<file path="config.mk">
export PLATFORM = asap7
export DESIGN_NAME = mips_avalon_bridge
export DESIGN_NICKNAME = d
export VERILOG_FILES = /design/src/rtl/mips_avalon_pkg.sv /design/src/rtl/mips_avalon_bridge.sv
export SDC_FILE = /design/constraint.sdc
export NUM_CORES = 1
export LEC_CHECK = 0
export BUFFER_PORTS_ARGS = -buffer_cell BUFx2_ASAP7_75t_R
export CAP_MARGIN = 20
export CORE_AREA = 0.5 0.5 14.3 14.5
export CORNER = TC
export DETAILED_ROUTE_END_ITERATION = 8
export DIE_AREA = 0 0 14.8 15
export PLACE_DENSITY = 0.87
export SYNTH_ARGS = -nofsm -noshare
export SYNTH_HDL_FRONTEND = slang
export SYNTH_SLANG_ARGS = --single-unit
</file>
<file path="constraint.sdc">
# times in ps, capacitances in fF
create_clock -name clk -period 371 [get_ports clk]
set_input_delay 74.2 -clock clk [delete_from_list [all_inputs] [get_ports clk]]
set_output_delay 74.2 -clock clk [all_outputs]
set_load 2 [all_outputs]
</file>
<file path="src/rtl/mips_avalon_pkg.sv">
// Shared types and constants for the CPU-bus to memory Avalon-MM bridge.
package mips_avalon_pkg;

  typedef enum logic [1:0] {
    IDLE  = 2'd0,
    ISSUE = 2'd1,
    DONE  = 2'd2,
    ERR   = 2'd3
  } bridge_state_t;

  localparam logic [1:0] ERR_NONE    = 2'b00;
  localparam logic [1:0] ERR_RDWR    = 2'b01;
  localparam logic [1:0] ERR_ALIGN   = 2'b10;
  localparam logic [1:0] ERR_TIMEOUT = 2'b11;

  localparam logic [31:0] DEFAULT_ERR_READDATA = 32'hDEADBEEF;

endpackage

</file>
<file path="src/rtl/mips_avalon_bridge.sv">
// Single-outstanding Avalon-MM register slice with protocol checks, a slave
// timeout, a sticky first-error code and a completed-transaction counter.
module mips_avalon_bridge
  import mips_avalon_pkg::*;
#(
  parameter int unsigned TIMEOUT_CYCLES = 1024,
  parameter logic [31:0] ERR_READDATA   = DEFAULT_ERR_READDATA
) (
  input  logic        clk,
  input  logic        reset,
  input  logic [31:0] s_address,
  input  logic [3:0]  s_byteenable,
  input  logic        s_read,
  input  logic        s_write,
  input  logic [31:0] s_writedata,
  output logic        s_waitrequest,
  output logic [31:0] s_readdata,
  output logic [31:0] m_address,
  output logic [3:0]  m_byteenable,
  output logic        m_read,
  output logic        m_write,
  output logic [31:0] m_writedata,
  input  logic        m_waitrequest,
  input  logic [31:0] m_readdata,
  output logic        err,
  output logic [1:0]  err_code,
  output logic [31:0] txn_count
);

  localparam int CW = $clog2(TIMEOUT_CYCLES) + 1;
  localparam logic [CW-1:0] TCNT_LAST = CW'(TIMEOUT_CYCLES - 1);

  bridge_state_t state;
  logic [CW-1:0] tcnt;
  logic          go_err;
  logic [1:0]    go_err_code;

  assign s_waitrequest = !(state == DONE || state == ERR);

  // Both error sources (bad request in IDLE, slave timeout in ISSUE) funnel
  // into one ERR entry path so the sticky-code rule lives in one place.
  always_comb begin
    // NOTE: every always_comb output gets a default first so no latch is inferred.
    go_err      = 1'b0;
    go_err_code = ERR_NONE;
    if (state == IDLE && (s_read || s_write)) begin
      if (s_read && s_write) begin
        go_err      = 1'b1;
        go_err_code = ERR_RDWR;
      end else if (s_address[1:0] != 2'b00 || s_byteenable == 4'b0000) begin
        go_err      = 1'b1;
        go_err_code = ERR_ALIGN;
      end
    end else if (state == ISSUE && m_waitrequest && tcnt == TCNT_LAST) begin
      go_err      = 1'b1;
      go_err_code = ERR_TIMEOUT;
    end
  end

  // NOTE: sequential state uses non-blocking assignments only.
  always_ff @(posedge clk or negedge reset) begin
    if (!reset) begin
      state        <= IDLE;
      tcnt         <= '0;
      m_address    <= '0;
      m_byteenable <= '0;
      m_writedata  <= '0;
      m_read       <= 1'b0;
      m_write      <= 1'b0;
      s_readdata   <= '0;
      err          <= 1'b0;
      err_code     <= ERR_NONE;
      txn_count    <= '0;
    end else if (go_err) begin
      state      <= ERR;
      m_read     <= 1'b0;
      m_write    <= 1'b0;
      s_readdata <= ERR_READDATA;
      err        <= 1'b1;
      if (err_code == ERR_NONE) err_code <= go_err_code;
    end else begin
      case (state)
        IDLE: begin
          if (s_read || s_write) begin
            m_address    <= s_address;
            m_byteenable <= s_byteenable;
            m_writedata  <= s_writedata;
            m_read       <= s_read;
            m_write      <= s_write;
            tcnt         <= '0;
            state        <= ISSUE;
          end
        end
        ISSUE: begin
          if (!m_waitrequest) begin
            s_readdata <= m_read ? m_readdata : 32'h0;
            m_read     <= 1'b0;
            m_write    <= 1'b0;
            state      <= DONE;
          end else begin
            tcnt <= tcnt + 1'b1;
          end
        end
        DONE: begin
          txn_count <= txn_count + 32'd1;
          state     <= IDLE;
        end
        default: state <= IDLE;
      endcase
    end
  end

endmodule

</file>
### After elaboration in Yosys (flattened, before gate mapping)

Index checks and enable logic that the tools add are counted.

| storage, ports and cells | value |
|---|---|
| flip-flop bits (word level) | 150 |
| output and inout port bits | 138 |
| logic and storage cells | 71 |
| input port bits | 105 |

| cells by class | value |
|---|---|
| reductions and logical operators | 22 |
| muxes and demuxes | 26 |
| equal/unequal tests | 9 |
| add/subtract/negate cells | 2 |
| bitwise logic cells | 1 |

Operators by type and width:

| kind | count |
|---|---|
| $mux W32 | 4 |
| $add A32 B1 Y32 const B | 1 |
| $mux W11 | 2 |
| $pmux W11 S2 | 1 |
| $mux W2 | 7 |
| $add A11 B1 Y11 const B | 1 |
| $eq A11 B10 Y1 const B | 1 |
| $mux W1 | 9 |
| $reduce_and A2 Y1 | 4 |
| $reduce_and A3 Y1 | 2 |
| $reduce_bool A2 Y1 | 3 |
| $eq A2 B2 Y1 const B | 2 |
| $logic_and A1 B1 Y1 | 4 |
| $logic_not A2 Y1 | 2 |
| $logic_not A4 Y1 | 1 |
| $ne A2 B1 Y1 const B | 2 |
| $pmux W1 S2 | 2 |
| $pmux W2 S2 | 1 |
| $reduce_and A4 Y1 | 1 |
| $logic_or A1 B1 Y1 | 3 |
| $ne A3 B2 Y1 const B | 1 |
| $ne A3 B3 Y1 const B | 1 |
| $reduce_bool A3 Y1 | 1 |
| $eq A2 B1 Y1 const B | 1 |
| other kinds (3) | 3 |

### Longest topological paths before layout

| logic depth | value |
|---|---|
| word-level depth | 7 |
| depth in mapped cells | 7 |
| mapped depth without buffers | 5 |

### Worst setup path before layout

OpenSTA, ideal clock, no wires.

| path | value |
|---|---|
| kind | register to register |
| start point | register txn_count[3] |
| end point | register txn_count[16] |
| data required time | 344.5 ps |
| setup time | 26.5 ps |
| path buffers | 1 |
| arrival time | 299.7 ps |
| stages on the path, launching flop included | 7 |
| clock period less this slack | 326.2 ps |
| path slack | 44.8 ps |
| cells stage by stage | DFFASRHQNx1 > OR4x1 > OR5x1 > BUFx3 > OR5x1 > OR4x1 > XNOR2x1 |

| between the ends | value |
|---|---|
| cells in the longest elaborated chain, start to end | 1 |

Ends and longest elaborated chain:

| element | RTL line | source |
|---|---|---|
| start: declaration | mips_avalon_bridge.sv:27 | `output logic [31:0] txn_count` |
| start signal: assignment | mips_avalon_bridge.sv:105 | `txn_count <= txn_count + 32'd1;` |
| $add A32 B1 Y32 | mips_avalon_bridge.sv:105 |  |

No other way between the ends.
A chain may end at the register's enable or synchronous reset.

### Worst setup path in the final report

| path | value |
|---|---|
| start point | register txn_count[2] |
| end point | register txn_count[30] |

The elaborated chain is that of the path after synthesis.

==> impl_metrics.toml <==
[worst_setup_path]
startpoint = "txn_count[2]"
reg2reg_depth = 5
cp_slowest_cell = "DFFASRHQNx1"
path_cells = "OR4x1 > OR5x1 > OR4x1 > OR3x1 > XNOR2x2"
rr_endpoint = "txn_count[30]"
rr_startpoint = "txn_count[2]"
cpPeakStageDelay_ps = 74
crit_type = "flip-flop to flip-flop"
rrSetupSlack_ps = 36
path_max_fanout = 7
endpoint_kind = "flip-flop"
crit_path_start_kind = "flip-flop"
crit_top_cell = "OR4x1"
arrival_ps = 399
endpoint = "txn_count[30]"
cp.required_ps = 435

[cts]
clk_pin_slew_ps = 16
clkSinkCount = 150
cts_hold_buf = 0
cts_buffers = 17
cts_max_path_buffers = 2
cts_resized = 0
tritoncts = "done"
clock_tree.root_cell = "BUFx4"
clk_latency_ps = 83
postCtsSetupBuffers = 0
h-tree-depth = 4

[global_route]
grt_max_degree = 69
grt_pass1_wl_um = 3224
grt_pass1_vias = 6930
track_usage = 0.1127
overflow = 0

[yosys]
yosys_warnings = 1
synth_area_per_cell_um2 = 0.1520
netlist_instances = 653
synthDistinctLibCells = 26
netlist_area_um2 = 99.25
synth-seq-cells = 150
synth.yosys.seq_area_share = 0.5729

[final_layout]
fillers = 953
seqCellArea_um2 = 56.86
final_util = 0.6890
nNetsFinal = 1146
drive_gt1_frac = 0.3187
multi_input_area_um2 = 32.97
mostFrequentLayoutCells = "BUFx2 (242), INVx1 (154), DFFASRHQNx1 (150), TIEHIx1 (150), AND3x1 (74)"
antenna_cells = 0
syn_to_final_growth_pct = 31.11
final_common_cell = "BUFx2"

[route]
ant_nets = 0
wl_per_cell_um = 1.745
routed_wl_um = 2012
detailroute.wirelength.m3_um = 997
drt-m2-wl_um = 637
drt_iter0_drc = 259
wl_m4_um = 242
drc = 0
drt-pass1-iter-count = 4
via_per_inst = 6.401
vias = 7380

[floorplan]
fp.dieArea_um2 = 222.0
io_pins = 243
die_x_um = 14.80
core_um2 = 188.9
die_h_um = 15
num_rows = 51
start_util = 0.5255

[power]
ir_drop_v = 0.004659
leakagePower_nw = 89.81
power_density_nw_per_um2 = 14520

[sta]
setup_viol = 0
finalHoldViolations = 0
max_slew_margin = 0.4979
fmax_ghz = 2.984
rsz0062_at_grt = "false"
drv_slew = 0
post-route-period-util = 0.9034
fin_setup_tns_ps = 0
fin_ws_ps = 35.82
min_period_ps = 335.2
finClkSkew_ps = 5.650
worstMarginPinSlew_ps = 160.7

[placement]
dp_hpwl_um = 1504
place_congestion = 0.5654
port_buffers = 242
dpl_worst_slack_ps = 14.13

[flow_run]
cap_violations = 0

[hold_path]
min_path_type = "input port to flip-flop"

[run_status]
outcome = "finished clean"
-- worst max-delay path, delay by kind of cell, from the launching register on --
family        cells  cell delay (ps)
flops             1               74
xor+xnor          1               29
simple gates      4              210
-- metrics by stage --
stage	instance area [µm²]	power, mW	std cells	hold slack [ps]
CTS	130.1	1.898	1153	7.315
global placement	125.2	1.460	1124	55.40
finish	130.1	1.890	1153	10.69
global route	130.1	1.953	1153	5.272
detailed placement	125.2	1.471	1124	56.58
floorplan	105.8	1.230	802	53.04
-- cell families (layout without fill, tap and decap cells) --
kind of cell	after synthesis	count (layout)	synth area share
other	1	150	0.0004407
AO/OA/AOI/OAI	130	130	0.1453
AND/OR/NAND/NOR	155	155	0.1422
buffers and inverters	190	439	0.09446
XOR/XNOR	27	27	0.04466
flip-flops	150	150	0.5729
-- registers in the layout (all words and copies together), names as in the netlist --
| register | flops |
|---|---|
| err | 1 |
| err_code | 2 |
| m_address | 32 |
| m_byteenable | 4 |
| m_read | 1 |
| m_write | 1 |
| m_writedata | 32 |
| s_readdata | 32 |
| state | 2 |
| tcnt | 11 |
| txn_count | 32 |
-- power by group --
group / leakage (nW) / switching [mW] / internal (mW)
clock network: 7.06 / 0.177 / 0.249
logic: 57.9 / 0.413 / 0.336
registers: 24.8 / 0.0680 / 0.646
total: 89.8 / 0.658 / 1.23
-- how the worst min path moves through the flow --
| stage | from | to | slack [ps] | cells after the start |
|---|---|---|---|---|
| after detailed placement | err | err | 57 | 1 |
| after CTS | m_readdata[20] | s_readdata[20] | 7 | 2 |
| final | m_readdata[20] | s_readdata[20] | 11 | 2 |
| after floorplan | reset | err | 53 | 0 |
| after global routing | m_readdata[20] | s_readdata[20] | 5 | 2 |
| after global placement | err | err | 55 | 1 |
-- layer usage --
metal  part of all wire  global-route usage  up-vias
M5                0.067             0.05065        0
M2                 0.32              0.2603     3865
M3                 0.50              0.2210      600
M1                    -                   -     2740
M4                 0.12             0.02670      175
M7                    0                   0        -
M6                    0                   0        0
-- final cells by class --
type	count	area share
Sequential cell	150	0.4370
Multi-Input combinational cell	312	0.2533
Timing Repair Buffer	256	0.1470
Inverter	154	0.05176
Tie cell	150	0.05042
Clock buffer	23	0.03384
Tap cell	102	0.02286
Clock inverter	6	0.003810
-- cell usage after synthesis, drive strengths merged --
master | n | share of area
INV | 154 | 0.068
DFFASRHQN | 150 | 0.57
AND3 | 74 | 0.065
AO21 | 72 | 0.063
BUF | 36 | 0.027
XNOR2 | 27 | 0.045
AO221 | 24 | 0.035
OR3 | 21 | 0.019
OR4 | 18 | 0.019
AND2 | 13 | 0.011
AO32 | 11 | 0.013
NOR2 | 10 | 0.0088
OAI21 | 10 | 0.012
NAND2 | 8 | 0.0071
AO31 | 5 | 0.012
OR2 | 5 | 0.0044
OA211 | 4 | 0.0047
NAND3 | 3 | 0.0048
OA21 | 2 | 0.0021
OR5 | 2 | 0.0024
AND4 | 1 | 0.0010
AOI21 | 1 | 0.0012
OA31 | 1 | 0.0022
TIEHI | 1 | 0.00044
Note: power is estimated with default switching activity, not from simulation.
